File: config.mk
export PLATFORM = asap7
export DESIGN_NAME = pipe_stage_reg_flat
export DESIGN_NICKNAME = d
export VERILOG_FILES = /design/src/rtl/cpu_types_pkg.sv /design/src/rtl/pipe_pkg.sv /design/src/rtl/pipe_stage_reg_if.sv /design/src/rtl/sat_counter.sv /design/src/rtl/pipe_stage_reg.sv /design/src/flat_wrapper.sv
export SDC_FILE = /design/constraint.sdc
export NUM_CORES = 1
export LEC_CHECK = 0
export BUFFER_PORTS_ARGS = -buffer_cell BUFx4_ASAP7_75t_R
export CAP_MARGIN = 0
export CORE_AREA = 1 1 14.9 15.1
export CORNER = BC
export DETAILED_ROUTE_END_ITERATION = 8
export DIE_AREA = 0 0 15.9 16.1
export PLACE_DENSITY = 0.66
export SLEW_MARGIN = 25
export SYNTH_ARGS = -nofsm -noshare
export SYNTH_HDL_FRONTEND = slang
export SYNTH_SLANG_ARGS = --single-unit
File: constraint.sdc
# times in ps, capacitances in fF
create_clock -name CLK -period 230 [get_ports CLK]
set_input_delay 11.5 -clock CLK [delete_from_list [all_inputs] [get_ports CLK]]
set_output_delay 11.5 -clock CLK [all_outputs]
set_load 1 [all_outputs]
File: src/rtl/cpu_types_pkg.sv
// Core-wide scalar types shared by the pipeline blocks.
package cpu_types_pkg;

    typedef logic [31:0] word_t;

endpackage

File: src/rtl/pipe_pkg.sv
// Types shared by the generic pipeline stage register and its users.
package pipe_pkg;

    // Encoding doubles as the beat count: EMPTY=0, BUSY=1, FULL=2.
    typedef enum logic [1:0] {
        EMPTY = 2'd0,
        BUSY  = 2'd1,
        FULL  = 2'd2
    } pstate_t;

    typedef logic [1:0] occ_t;

endpackage

File: src/rtl/pipe_stage_reg_if.sv
// Upstream and downstream handshake of one pipeline stage register.
interface pipe_stage_reg_if #(
    parameter int WIDTH = $bits(cpu_types_pkg::word_t)
);

    // A beat transfers on a rising edge where valid and ready are both 1.
    // A producer holds valid and data stable until that edge; ready may
    // change freely and never gates a valid that is already asserted.
    logic             in_valid;
    logic             in_ready;
    logic [WIDTH-1:0] in_data;
    logic             out_valid;
    logic             out_ready;
    logic [WIDTH-1:0] out_data;

    modport master (
        output in_valid, in_data, out_ready,
        input  in_ready, out_valid, out_data
    );

    modport slave (
        input  in_valid, in_data, out_ready,
        output in_ready, out_valid, out_data
    );

endinterface

File: src/rtl/sat_counter.sv
// Saturating up-counter with synchronous clear; clear beats increment.
module sat_counter #(
    parameter int W = 16
) (
    input  logic         CLK,
    input  logic         nRST,
    input  logic         inc,
    input  logic         clr,
    output logic [W-1:0] q
);

    always_ff @(posedge CLK or negedge nRST) begin
        if (!nRST) begin
            q <= '0;
        end else if (clr) begin
            q <= '0;
        end else if (inc && (q != {W{1'b1}})) begin
            q <= q + 1'b1;
        end
    end

endmodule

File: src/rtl/pipe_stage_reg.sv
// Handshaked pipeline stage register with optional skid entry, flush to
// NOP and saturating stall/bubble counters.
module pipe_stage_reg
    import pipe_pkg::*;
#(
    parameter int WIDTH = $bits(cpu_types_pkg::word_t),
    parameter int SKID  = 1,
    parameter int CNT_W = 16
) (
    input  logic             CLK,
    input  logic             nRST,
    input  logic             flush,
    input  logic             cnt_clr,
    pipe_stage_reg_if.slave  bus,
    output occ_t             occupancy,
    output logic [CNT_W-1:0] stall_cnt,
    output logic [CNT_W-1:0] bubble_cnt,
    output pstate_t          dbg_state
);

    typedef logic [WIDTH-1:0] data_t;

    pstate_t state_q, state_d;
    data_t   main_q, main_d;
    data_t   skid_q, skid_d;
    logic    in_ready;
    logic    out_valid;
    logic    in_fire;
    logic    out_fire;

    // With a skid entry, ready comes from registered state only.
    always_comb begin
        if (SKID != 0) begin
            in_ready = (state_q != FULL);
        end else begin
            in_ready = (state_q == EMPTY) || bus.out_ready;
        end
    end

    assign out_valid = (state_q != EMPTY);
    assign in_fire   = bus.in_valid & in_ready;
    assign out_fire  = out_valid & bus.out_ready;

    always_comb begin
        state_d = state_q;
        main_d  = main_q;
        skid_d  = skid_q;
        if (flush) begin
            state_d = EMPTY;
            main_d  = '0;
            skid_d  = '0;
        end else begin
            case (state_q)
                EMPTY: begin
                    if (in_fire) begin
                        state_d = BUSY;
                        main_d  = bus.in_data;
                    end
                end
                BUSY: begin
                    if (in_fire && out_fire) begin
                        main_d = bus.in_data;
                    end else if (out_fire) begin
                        state_d = EMPTY;
                    end else if (in_fire && (SKID != 0)) begin
                        state_d = FULL;
                        skid_d  = bus.in_data;
                    end
                end
                FULL: begin
                    if (out_fire) begin
                        state_d = BUSY;
                        main_d  = skid_q;
                    end
                end
                default: state_d = EMPTY;
            endcase
        end
    end

    always_ff @(posedge CLK or negedge nRST) begin
        if (!nRST) begin
            state_q <= EMPTY;
            main_q  <= '0;
            skid_q  <= '0;
        end else begin
            state_q <= state_d;
            main_q  <= main_d;
            skid_q  <= skid_d;
        end
    end

    assign bus.in_ready  = in_ready;
    assign bus.out_valid = out_valid;
    assign bus.out_data  = main_q;
    assign occupancy     = occ_t'(state_q);
    assign dbg_state     = state_q;

    sat_counter #(.W(CNT_W)) u_stall_cnt (
        .CLK  (CLK),
        .nRST (nRST),
        .inc  (out_valid & ~bus.out_ready),
        .clr  (cnt_clr),
        .q    (stall_cnt)
    );

    sat_counter #(.W(CNT_W)) u_bubble_cnt (
        .CLK  (CLK),
        .nRST (nRST),
        .inc  (~out_valid & bus.out_ready),
        .clr  (cnt_clr),
        .q    (bubble_cnt)
    );

endmodule
File: src/flat_wrapper.sv
// flat-port wrapper written by rule: the top's interface ports become plain ports
module pipe_stage_reg_flat import pipe_pkg::*;
#(
    parameter int WIDTH = $bits(cpu_types_pkg::word_t),
    parameter int SKID  = 1,
    parameter int CNT_W = 16
)
  (CLK, nRST, flush, cnt_clr, occupancy, stall_cnt, bubble_cnt, dbg_state, bus_in_valid, bus_in_data, bus_out_ready, bus_in_ready, bus_out_valid, bus_out_data);
  pipe_stage_reg_if #(.WIDTH(WIDTH)) bus_i ();
  input  logic CLK;
  input  logic nRST;
  input  logic flush;
  input  logic cnt_clr;
  output occ_t occupancy;
  output logic [CNT_W-1:0] stall_cnt;
  output logic [CNT_W-1:0] bubble_cnt;
  output pstate_t dbg_state;
  input wire logic [$bits(bus_i.in_valid)-1:0] bus_in_valid;
  input wire logic [$bits(bus_i.in_data)-1:0] bus_in_data;
  input wire logic [$bits(bus_i.out_ready)-1:0] bus_out_ready;
  output wire logic [$bits(bus_i.in_ready)-1:0] bus_in_ready;
  output wire logic [$bits(bus_i.out_valid)-1:0] bus_out_valid;
  output wire logic [$bits(bus_i.out_data)-1:0] bus_out_data;
  assign bus_i.in_valid = bus_in_valid;
  assign bus_i.in_data = bus_in_data;
  assign bus_i.out_ready = bus_out_ready;
  assign bus_in_ready = bus_i.in_ready;
  assign bus_out_valid = bus_i.out_valid;
  assign bus_out_data = bus_i.out_data;
  pipe_stage_reg #(.WIDTH(WIDTH), .SKID(SKID), .CNT_W(CNT_W)) u_core (.CLK(CLK), .nRST(nRST), .flush(flush), .cnt_clr(cnt_clr), .bus(bus_i), .occupancy(occupancy), .stall_cnt(stall_cnt), .bubble_cnt(bubble_cnt), .dbg_state(dbg_state));
endmodule
Word level (Yosys, flattened, before mapping)
Index checks and enable logic that the tools add are counted.
- reductions and logical operators: 13
- add/sub/neg operators: 2
- bitwise gates (word level): 6
- equal/unequal tests: 12
- muxes and demuxes: 20
- operators with widths (kind ; number):
    32-bit two-way mux ; 8
    32-bit case mux with 3 select lines ; 1
    16-bit two-way mux ; 4
    16-bit by 1-bit adder with 16-bit output (second input constant) ; 2
    16-bit inequality test (second input constant) ; 2
    2-bit two-way mux ; 6
    4-bit AND reduction ; 3
    2-bit nonzero test ; 5
    3-bit by 2-bit inequality test with 1-bit output (second input constant) ; 3
    2-bit inequality test (second input constant) ; 3
    2-bit case mux with 3 select lines ; 1
    1-bit bitwise AND ; 4
    4-bit by 2-bit inequality test with 1-bit output (second input constant) ; 1
    4-bit nonzero test ; 1
    1-bit logical AND ; 3
    3-bit inequality test (second input constant) ; 1
    2-bit by 1-bit == test with 1-bit output (second input constant) ; 1
    2-bit == test (second input constant) ; 1
    2-bit zero test ; 1
    1-bit inverter ; 2
- output and inout bits: 70
- bits of input ports: 38
- register bits after elaboration: 98
- word-level logic and storage cells: 58

Depth between registers and ports, before layout
Gate-level depths: netlist of run 1.
- word-level depth: 7
- depth in mapped cells: 8
- gate-level depth less buffers: 5

Modules after synthesis
Synthesis of run 1 repeated with hierarchy kept, for this count alone.
- cell total of the unflattened synthesis: 536
- area total of the unflattened synthesis: 79.446 µm²
- modules (own cells, without submodules) (module ; cells each ; area each (µm²) ; seq. area each (µm²) ; times used):
    pipe_stage_reg ; 350 ; 53.727 ; 25.019 ; 1
    sat_counter ; 93 ; 12.860 ; 6.065 ; 2

Worst setup path before layout of run 1
No wires, ideal clock.
- path type: flip-flop to flip-flop
- from: reg u_core.u_bubble_cnt.q[3]
- to: reg u_core.u_bubble_cnt.q[0]
- setup slack: 7.5 ps
- required time: 215.4 ps
- period minus slack after synthesis: 222.5 ps
- stages on the path, launching flop included: 8
- data arrival time: 207.9 ps
- setup time: 14.6 ps
- path buffers: 2
- path through: DFFASRHQNx1 BUFx6f OR5x1 OR5x1 BUFx6f OAI21x1 XNOR2x2 AND2x4
- longest elaborated chain between the ends: 3
- RTL lines (item ; RTL line ; text):
    start, declared ; sat_counter.sv:9 ; output logic [W-1:0] q
    start signal, assigned ; sat_counter.sv:18 ; q <= q + 1'b1;
    16-bit inequality test ; sat_counter.sv:17 ; end else if (inc && (q != {W{1'b1}})) begin
    1-bit logical AND ; sat_counter.sv:17 ;
    2-bit nonzero test (no source line) ; - ;
Every way passes these cells.
A chain may end at the register's enable or synchronous reset.

Final worst setup path of run 1
- from: reg u_core.u_bubble_cnt.q[7]
- to: reg u_core.u_bubble_cnt.q[1]
Same word-level chain as after synthesis.

==> flow_metrics.env, run 1 <==
export IMPL_io_buffers=107
export IMPL_max_slew_margin_pct=55.49
export IMPL_finalCritPeriodShare_pct=96.74
export IMPL_fin_skew_ps=3.649
export IMPL_fin_util_pct=53.78
export IMPL_hold_class="input port to register"
export IMPL_final_max_slew_viol_count=0
export IMPL_clk_path_buf_depth=2
export IMPL_dp_cells=856
export IMPL_yosysWarnings=1
export IMPL_ys_ff_latch=98
export IMPL_path_max_fanout=5
export IMPL_root_buffer="BUFx4"
export IMPL_routed_wl_um=1702
export IMPL_grt_pass1_vias=5689
export IMPL_drc_errors=0
export IMPL_hold_end="u_core.u_stall_cnt.q[11]"
export IMPL_clock_latency_ps=49
export IMPL_r2r_start="u_core.u_bubble_cnt.q[7]"
export IMPL_avgRoutedWirePerCell_um=1.797
export IMPL_cts_tree="built"
export IMPL_vdd_drop_max_mv=3.321
export IMPL_cp_end_kind="register"
export IMPL_worstHoldStart="cnt_clr"
export IMPL_critPathKind="register to register"
export IMPL_hold_viol=0
export IMPL_critPathLaunchType="register"
export IMPL_r2r_end="u_core.u_bubble_cnt.q[1]"
export IMPL_p_leak_nw=51.51
export IMPL_initial_core_util_pct=40.68
export IMPL_whs_path_depth=4
export IMPL_drive_gt1_share_pct=39.88
export IMPL_synth_avg_cell_area_um2=0.1385
export IMPL_overflow=0
export IMPL_ios=108
export IMPL_grt_max_degree=43
export IMPL_ant_nets=0
export IMPL_arrival_ps=267
export IMPL_syn_cell_area_um2=77.43
export IMPL_dr_total_vias=6080
export IMPL_outcome="complete, no violations"
export IMPL_place_area_um2=95.25
export IMPL_area_growth_pct=32.20
export IMPL_cts_inserted_buffers=9
export IMPL_clock_sinks=98
export IMPL_diodes=0
export IMPL_p_total_mw=1.106
export IMPL_r2r_slack_ps=7
export IMPL_crit_start="u_core.u_bubble_cnt.q[7]"
export IMPL_setup_viol=0
export IMPL_core_area_um2=190.4
export IMPL_instances_no_fill=947
export IMPL_fin_nets=878
export IMPL_power_density_nw_per_um2=10800
export IMPL_holdWs_ps=3.714
export IMPL_die_w_um=15.90
export IMPL_cp_data_required_time_ps=274
export IMPL_worst_r2r_path_depth=6
export IMPL_tns_ps=0
export IMPL_netlist_instances=559
export IMPL_tightest_slew_ps=142.4
export IMPL_ys_seq_area_share_pct=47.98
export IMPL_cts_htree_levels=3
export IMPL_dp_slack_ps=13.66
export IMPL_cap_violations=0
export IMPL_ys_types=31
export IMPL_setup_ws_ps=7.495
export IMPL_vias_per_cell=6.420
export IMPL_max_freq_mhz=4494
export IMPL_rsz0062_at_grt="false"
export IMPL_die_y_um=16.10
export IMPL_clkTransAtPathRegs_ps=22
export IMPL_drtIter0Drc=168
export IMPL_fin_area_um2=102.4
export IMPL_fin_crit_ps=222.5
export IMPL_gp_congestion=0.5565
export IMPL_place_hpwl_um=1151
export IMPL_grt_pass1_wl_um=2753
export IMPL_core_rowCount=51
export IMPL_grt_util_all_layers_pct=8.162
export IMPL_die_area_um2=256.0
export IMPL_first_pass_iters=3
## worst max-delay path: stages, from the launching register on
cell	delay (ps)
DFFASRHQNx1	45
OR5x1	42
OR5x1	48
OAI21x1	28
BUFx3	21
OAI21x1	6
OA211x2	25
## cell usage in the layout (no fill, tap or decap), drive strengths merged, types with 6 or more instances in the layout
cell type,Yosys,final
AND3,9,9
TIEHI,1,98
NAND2,37,37
OAI21,48,48
OA21,35,35
AND2,12,12
OR3,79,79
OR4,8,8
OR2,8,8
AO21,6,6
OA211,39,39
INV,104,108
BUF,42,227
XNOR2,7,7
NOR2,6,6
DFFASRHQN,98,98
## cells in the mapped netlist
cell / instances / area [um2]
AND3x1: 8 / 0.6998
NAND2x1: 37 / 3.237
OR3x2: 2 / 0.2041
AND3x2: 1 / 0.1021
OA21x2: 35 / 3.572
OAI21x1: 48 / 5.599
AOI211x1: 2 / 0.3499
BUFx6f: 3 / 0.4374
AOI221x1: 2 / 0.4082
AOI21x1: 5 / 0.5832
XNOR2x2: 7 / 1.123
OA211x2: 39 / 4.549
AO22x1: 1 / 0.1312
NOR3x1: 3 / 0.4811
NAND3x1: 1 / 0.1604
OR3x1: 76 / 6.648
AO21x1: 6 / 0.5249
NOR2x1: 6 / 0.5249
OR3x4: 1 / 0.1312
OR5x1: 3 / 0.3499
OR4x1: 8 / 0.8165
AND2x2: 11 / 0.9623
AND4x1: 2 / 0.2041
OR2x2: 6 / 0.5249
AO221x1: 1 / 0.1458
INVx1: 104 / 4.549
DFFASRHQNx1: 98 / 37.15
AND2x4: 1 / 0.1458
BUFx2: 39 / 2.843
TIEHIx1: 1 / 0.04374
OR2x4: 2 / 0.2333
## registers in the layout (all words and copies together) (netlist names)
name	flops
u_core.skid_q	32
u_core.dbg_state	2
u_core.u_stall_cnt.q	16
u_core.bus.out_data	32
u_core.u_bubble_cnt.q	16
## cells by family (layout without fill, tap and decap cells)
| group | Yosys count | in the layout | share of synthesized area [%] |
|---|---|---|---|
| other | 1 | 98 | 0.05649 |
| AO/OA/AOI/OAI | 139 | 139 | 20.49 |
| XOR/XNOR | 7 | 7 | 1.450 |
| buffers and inverters | 146 | 335 | 10.11 |
| AND/OR/NAND/NOR | 168 | 168 | 19.92 |
| flip-flops | 98 | 98 | 47.98 |
## power by group
| group | internal, mW | switching (mW) | total, mW |
|---|---|---|---|
| Clock | 0.135 | 0.220 | 0.355 |
| Combinational | 0.149 | 0.141 | 0.290 |
| Sequential | 0.434 | 0.0269 | 0.461 |
## layer usage
layer  routed length [um]  vias to the layer above  global-route usage (%)  share of wire, %
M7                      0                        -                       0                 0
M3                    810                      387                   15.73                48
M2                    651                     3333                   19.47                38
M1                      -                     2305                       -                 -
M5                     54                        0                   2.438               3.2
M6                      0                        0                       0                 0
M4                    185                       55                   2.535                11
## final cells by class
cell class | count | area (um2)
Fill cell | 1031 | 87.99
Sequential cell | 98 | 37.15
Multi-Input combinational cell | 314 | 32.48
Timing Repair Buffer | 215 | 19.36
Inverter | 104 | 4.549
Tie cell | 98 | 4.287
Tap cell | 102 | 2.974
Clock buffer | 12 | 1.239
Clock inverter | 4 | 0.3208
## how the worst max path moves through the flow
| stage | slack, ps | endpoint | depth (start not counted) |
|---|---|---|---|
| 2_1_floorplan | 8 | u_core.u_bubble_cnt.q[0] | 7 |
| 3_3_place_gp | 16 | u_core.u_bubble_cnt.q[1] | 6 |
| 3_5_place_dp | 14 | u_core.bus.out_data[3] | 5 |
| 4_1_cts | 1 | bus_in_ready | 4 |
| 5_1_grt | 5 | u_core.u_bubble_cnt.q[1] | 6 |
| 6_report | 7 | u_core.u_bubble_cnt.q[1] | 6 |
## timing repair
action / CTS / global route
resized for setup: 1 / 0
setup endpoints to repair: 1 / 2
hold buffers: 73 / 0
setup buffers: 0 / 2
hold endpoints to repair: 126 / 0
Power figures use the tool's default switching activity.
==> inputs of run 2 (changes only) <==
--- a/config.mk
+++ b/config.mk
@@ -9,6 +9,8 @@
 export CAP_MARGIN = 0
 export CORE_AREA = 1 1 14.9 15.1
 export CORNER = BC
+export CTS_BUF_LIST = BUFx16f_ASAP7_75t_R
+export CTS_CLUSTER_DIAMETER = 5
 export DETAILED_ROUTE_END_ITERATION = 8
 export DIE_AREA = 0 0 15.9 16.1
 export PLACE_DENSITY = 0.66
==> flow_metrics.env, run 2 (same netlist as run 1, synthesis figures left out) <==
export IMPL_outcome="complete, no violations"
export IMPL_busiest_layer="M2"
export IMPL_holdWs_ps=5.336
export IMPL_grt_util_m3_pct=14.94
export IMPL_die_area_um2=256.0
export IMPL_final_common_cell="BUFx4"
export IMPL_overflow=0
export IMPL_max_freq_mhz=4463
export IMPL_avgRoutedWirePerCell_um=1.801
export IMPL_routed_wl_um=1637
export IMPL_fin_skew_ps=3.673
export IMPL_path_max_fanout=32
export IMPL_wl_m3_um=769
export IMPL_vias_per_cell=6.475
export IMPL_clkTransAtPathRegs_ps=11
export IMPL_fill_cells=1006
export IMPL_critPathLaunchType="register"
export IMPL_clock_sinks=98
export IMPL_grt_pass1_vias=5441
export IMPL_dr_total_vias=5886
export IMPL_gp_congestion=0.5565
export IMPL_cts_setup_buffers=0
export IMPL_finalCritPeriodShare_pct=97.43
export IMPL_setup_ws_ps=5.918
export IMPL_grt_max_degree=67
export IMPL_fin_nets=840
export IMPL_place_hpwl_um=1151
export IMPL_die_w_um=15.90
export IMPL_ios=108
export IMPL_first_pass_iters=4
export IMPL_dp_slack_ps=13.66
export IMPL_diodes=0
export IMPL_fin_crit_ps=224.1
export IMPL_fin_area_um2=101.4
export IMPL_cap_violations=0
export IMPL_grt_m2_usage_pct=18.91
export IMPL_wl_m4_um=182
export IMPL_clock_latency_ps=39
export IMPL_hold_class="input port to register"
export IMPL_tightest_slew_ps=157.0
export IMPL_grt_pass1_wl_um=2649
export IMPL_power_density_nw_per_um2=13510
export IMPL_fin_util_pct=53.25
export IMPL_drtIter0Drc=151
export IMPL_hold_viol=0
export IMPL_wl_m2_um=636
export IMPL_cp_end_kind="register"
export IMPL_use_m4_pct=2.942
export IMPL_core_area_um2=190.4
export IMPL_place_area_um2=95.25
export IMPL_cts_tree="built"
export IMPL_vdd_drop_max_mv=7.970
export IMPL_root_buffer="BUFx16f"
export IMPL_max_slew_margin_pct=50.94
export IMPL_setup_viol=0
export IMPL_cts_htree_levels=3
export IMPL_tns_ps=0
export IMPL_cp_data_required_time_ps=254
export IMPL_arrival_ps=248
export IMPL_drc_errors=0
export IMPL_final_cell_mix="107 x BUFx4, 106 x INVx1, 98 x DFFASRHQNx1, 98 x TIEHIx1, 75 x OR3x1"
export IMPL_ant_nets=0
export IMPL_die_y_um=16.10
export IMPL_area_growth_pct=30.90
export IMPL_cts_inserted_buffers=9
export IMPL_clk_path_buf_depth=2
export IMPL_critPathKind="register to register"
export IMPL_p_leak_nw=51.71
export IMPL_rsz0062_at_grt="false"
export IMPL_grt_util_all_layers_pct=7.853
export IMPL_core_rowCount=51
export IMPL_io_buffers=107
export IMPL_final_max_slew_viol_count=0
export IMPL_initial_core_util_pct=40.68
export IMPL_drive_gt1_share_pct=36.80
==> run 2: final cells by class <==
class	count	area [um2]	area share (%)
well taps	102	2.974	2.934
flip-flops and latches	98	37.15	36.65
clock inverters	7	0.4666	0.4603
repair buffers	177	16.56	16.34
multi-input cells	314	32.48	32.05
tie cells	98	4.287	4.229
clock buffers	9	2.887	2.848
inverters	104	4.549	4.488
==> run 2: metal layers <==
layer / part of all wire, % / vias up
M3: 47 / 360
M4: 11 / 55
M6: 0 / 0
M5: 3.0 / 0
M2: 39 / 3242
M7: 0 / -
M1: - / 2229
==> run 2: worst paths after layout <==
path | startpoint | end | slack [ps] | cells past startpoint
setup / recovery | u_core.dbg_state[1] | u_core.bus.out_data[23] | 6 | 6
hold / removal | bus_out_ready | u_core.dbg_state[1] | 5 | 3
setup reg to reg | u_core.dbg_state[1] | u_core.bus.out_data[23] | 6 | 6
hold reg to reg | u_core.bus.out_data[16] | u_core.bus.out_data[16] | 38 | 1
max in group asynchronous | nRST | u_core.u_stall_cnt.q[7] | 124 | 4
min in group asynchronous | nRST | u_core.bus.out_data[19] | 10 | 3
==> run 2: report_power, final <==
part           total [mW]  leakage [nW]  switching, mW  internal [mW]
clock               0.628          3.23          0.260          0.368
sequential          0.467          10.2         0.0272          0.439
combinational       0.275          38.3          0.136          0.139
==> run 2: what timing repair did <==
action,in CTS,in global routing
endpoints found under the setup margin,1,0
endpoints found under the hold margin,45,11
hold buffers,33,4
resized for setup,1,0
==> run 2: per-stage QoR <==
stage | cells | power [mW]
6_report | 909 | 1.370
5_1_grt | 909 | 1.412
4_1_cts | 905 | 1.378
3_5_place_dp | 856 | 0.7363
3_3_place_gp | 856 | 0.7343
2_1_floorplan | 656 | 0.6352
==> run 2: worst max-delay path, stage by stage (launching register included) <==
cell and delay (ps):
DFFASRHQNx1 62, INVx1 26, AO21x1 21, AOI221x1 14, BUFx3 33, OR3x1 33
OAI21x1 6
==> inputs of run 3 (changes only) <==
--- a/config.mk
+++ b/config.mk
@@ -7,13 +7,15 @@
 export LEC_CHECK = 0
 export BUFFER_PORTS_ARGS = -buffer_cell BUFx4_ASAP7_75t_R
 export CAP_MARGIN = 0
+export CELL_PAD_IN_SITES_DETAIL_PLACEMENT = 0
+export CELL_PAD_IN_SITES_GLOBAL_PLACEMENT = 1
 export CORE_AREA = 1 1 14.9 15.1
 export CORNER = BC
 export CTS_BUF_LIST = BUFx16f_ASAP7_75t_R
 export CTS_CLUSTER_DIAMETER = 5
 export DETAILED_ROUTE_END_ITERATION = 8
 export DIE_AREA = 0 0 15.9 16.1
-export PLACE_DENSITY = 0.66
+export PLACE_DENSITY = 0.79
 export SLEW_MARGIN = 25
 export SYNTH_ARGS = -nofsm -noshare
 export SYNTH_HDL_FRONTEND = slang
==> constraint.sdc (replaced) <==
# times in ps, capacitances in fF
create_clock -name CLK -period 226 [get_ports CLK]
set_input_delay 11.3 -clock CLK [delete_from_list [all_inputs] [get_ports CLK]]
set_output_delay 11.3 -clock CLK [all_outputs]
set_load 1 [all_outputs]
==> flow_metrics.env, run 3 (same netlist as run 1, synthesis figures left out) <==
export IMPL_vias_per_cell=6.326
export IMPL_core_rowCount=51
export IMPL_hold_class="input port to async pin"
export IMPL_overflow=0
export IMPL_crit_buf_inv=1
export IMPL_ant_nets=0
export IMPL_finalCritPeriodShare_pct=95.63
export IMPL_final_cell_mix="107 x BUFx4, 105 x INVx1, 98 x DFFASRHQNx1, 98 x TIEHIx1, 75 x OR3x1"
export IMPL_outcome="complete, no violations"
export IMPL_die_area_um2=256.0
export IMPL_wl_m3_um=812
export IMPL_place_area_um2=96.30
export IMPL_rsz0062_at_grt="false"
export IMPL_cts_htree_levels=3
export IMPL_place_hpwl_um=1195
export IMPL_fin_crit_ps=216.1
export IMPL_cts_inserted_buffers=9
export IMPL_cp_data_required_time_ps=257
export IMPL_crit_start="u_core.u_bubble_cnt.q[7]"
export IMPL_tns_ps=0
export IMPL_dp_cells=864
export IMPL_clkTransAtPathRegs_ps=10
export IMPL_avgRoutedWirePerCell_um=1.826
export IMPL_cts_tree="built"
export IMPL_drive_gt1_share_pct=37.55
export IMPL_post_cts_resized=0
export IMPL_worst_path_stages=6
export IMPL_arrival_ps=247
export IMPL_fin_nets=848
export IMPL_hold_viol=0
export IMPL_ios=108
export IMPL_core_area_um2=190.4
export IMPL_routed_wl_um=1674
export IMPL_wl_m2_um=665
export IMPL_setup_viol=0
export IMPL_io_buffers=107
export IMPL_grt_pass1_wl_um=2742
export IMPL_cpPeakStageDelay_ps=47
export IMPL_r2r_slack_ps=10
export IMPL_fin_area_um2=102.3
export IMPL_crit_path_end="u_core.u_bubble_cnt.q[1]"
export IMPL_root_buffer="BUFx16f"
export IMPL_p_leak_nw=53.29
export IMPL_wl_m4_um=139
export IMPL_cp_slowest_cell="OR5x1"
export IMPL_diodes=0
export IMPL_r2r_end="u_core.u_bubble_cnt.q[1]"
export IMPL_first_pass_iters=4
export IMPL_crit_chain="OR5x1 -> OR5x1 -> OAI21x1 -> BUFx3 -> OAI21x1 -> OA211x2"
export IMPL_setup_ws_ps=9.871
export IMPL_final_max_slew_viol_count=0
export IMPL_clock_sinks=98
export IMPL_cp_end_kind="register"
export IMPL_area_growth_pct=32.16
export IMPL_die_y_um=16.10
export IMPL_max_freq_mhz=4627
export IMPL_clock_latency_ps=39
export IMPL_final_common_cell="BUFx4"
export IMPL_gp_congestion=0.5639
export IMPL_fill_cells=987
export IMPL_initial_core_util_pct=40.68
export IMPL_r2r_start="u_core.u_bubble_cnt.q[7]"
export IMPL_cap_violations=0
export IMPL_dp_slack_ps=13.08
export IMPL_worst_r2r_path_depth=6
export IMPL_vdd_drop_max_mv=6.079
export IMPL_grt_max_degree=66
export IMPL_fin_skew_ps=3.621
export IMPL_dr_total_vias=5801
export IMPL_tightest_slew_ps=192.3
export IMPL_max_slew_margin_pct=39.92
export IMPL_grt_util_all_layers_pct=8.158
export IMPL_die_w_um=15.90
export IMPL_power_density_nw_per_um2=13630
export IMPL_grt_pass1_vias=5574
export IMPL_crit_family="simple AND/OR/NAND/NOR gates"
export IMPL_critPathLaunchType="register"
export IMPL_critPathKind="register to register"
export IMPL_drtIter0Drc=74
export IMPL_instances_no_fill=917
export IMPL_path_max_fanout=6
export IMPL_drc_errors=0
export IMPL_clk_path_buf_depth=2
run 3: layer usage:
layer,track usage (%),part of all wire [%],vias up
M2,19.48,40,3202
M5,2.517,3.3,0
M7,0,0,-
M6,0,0,0
M4,2.175,8.3,61
M1,-,-,2245
M3,15.91,49,293
run 3: stage by stage:
stage,hold slack [ps],power [mW],utilization [%]
3_5_place_dp,30.38,0.7535,50.59
5_1_grt,6.428,1.434,53.76
2_1_floorplan,-5.604,0.6465,-
3_3_place_gp,29.31,0.7512,50.59
6_report,5.773,1.395,53.76
4_1_cts,1.457,1.404,53.72
run 3: worst min-delay path by stage:
stage	endpoint	cells past startpoint
6_report	u_core.bus.out_data[16]	3
5_1_grt	u_core.bus.out_data[16]	3
2_1_floorplan	u_core.bus.out_data[0]	0
4_1_cts	u_core.bus.out_data[16]	2
3_3_place_gp	u_core.u_bubble_cnt.q[15]	2
3_5_place_dp	u_core.u_stall_cnt.q[11]	2
run 3: final cells by class:
cell class                 instances  area, um2  area share, %
clock buffer                       9      2.887          2.821
clock inverter                     7     0.4520         0.4417
inverter                         104      4.549          4.445
multi-input combinational        314      32.43          31.69
sequential                        98      37.15          36.30
tap                              102      2.974          2.906
tie                               98      4.287          4.189
timing repair buffer             185      17.61          17.21
run 3: tightest hold or removal path, cell delays in order:
cell and delay [ps]:
BUFx2 10, BUFx2 12, BUFx4 33
run 3: power by group:
part	switching [mW]	internal, mW
Sequential	0.0268	0.447
Clock	0.263	0.373
Combinational	0.141	0.144
Total	0.430	0.965
run 3: timing repair:
action | CTS | global route
hold buffers | 36 | 1
endpoints found under the hold margin | 51 | 2
setup buffers | 0 | 0
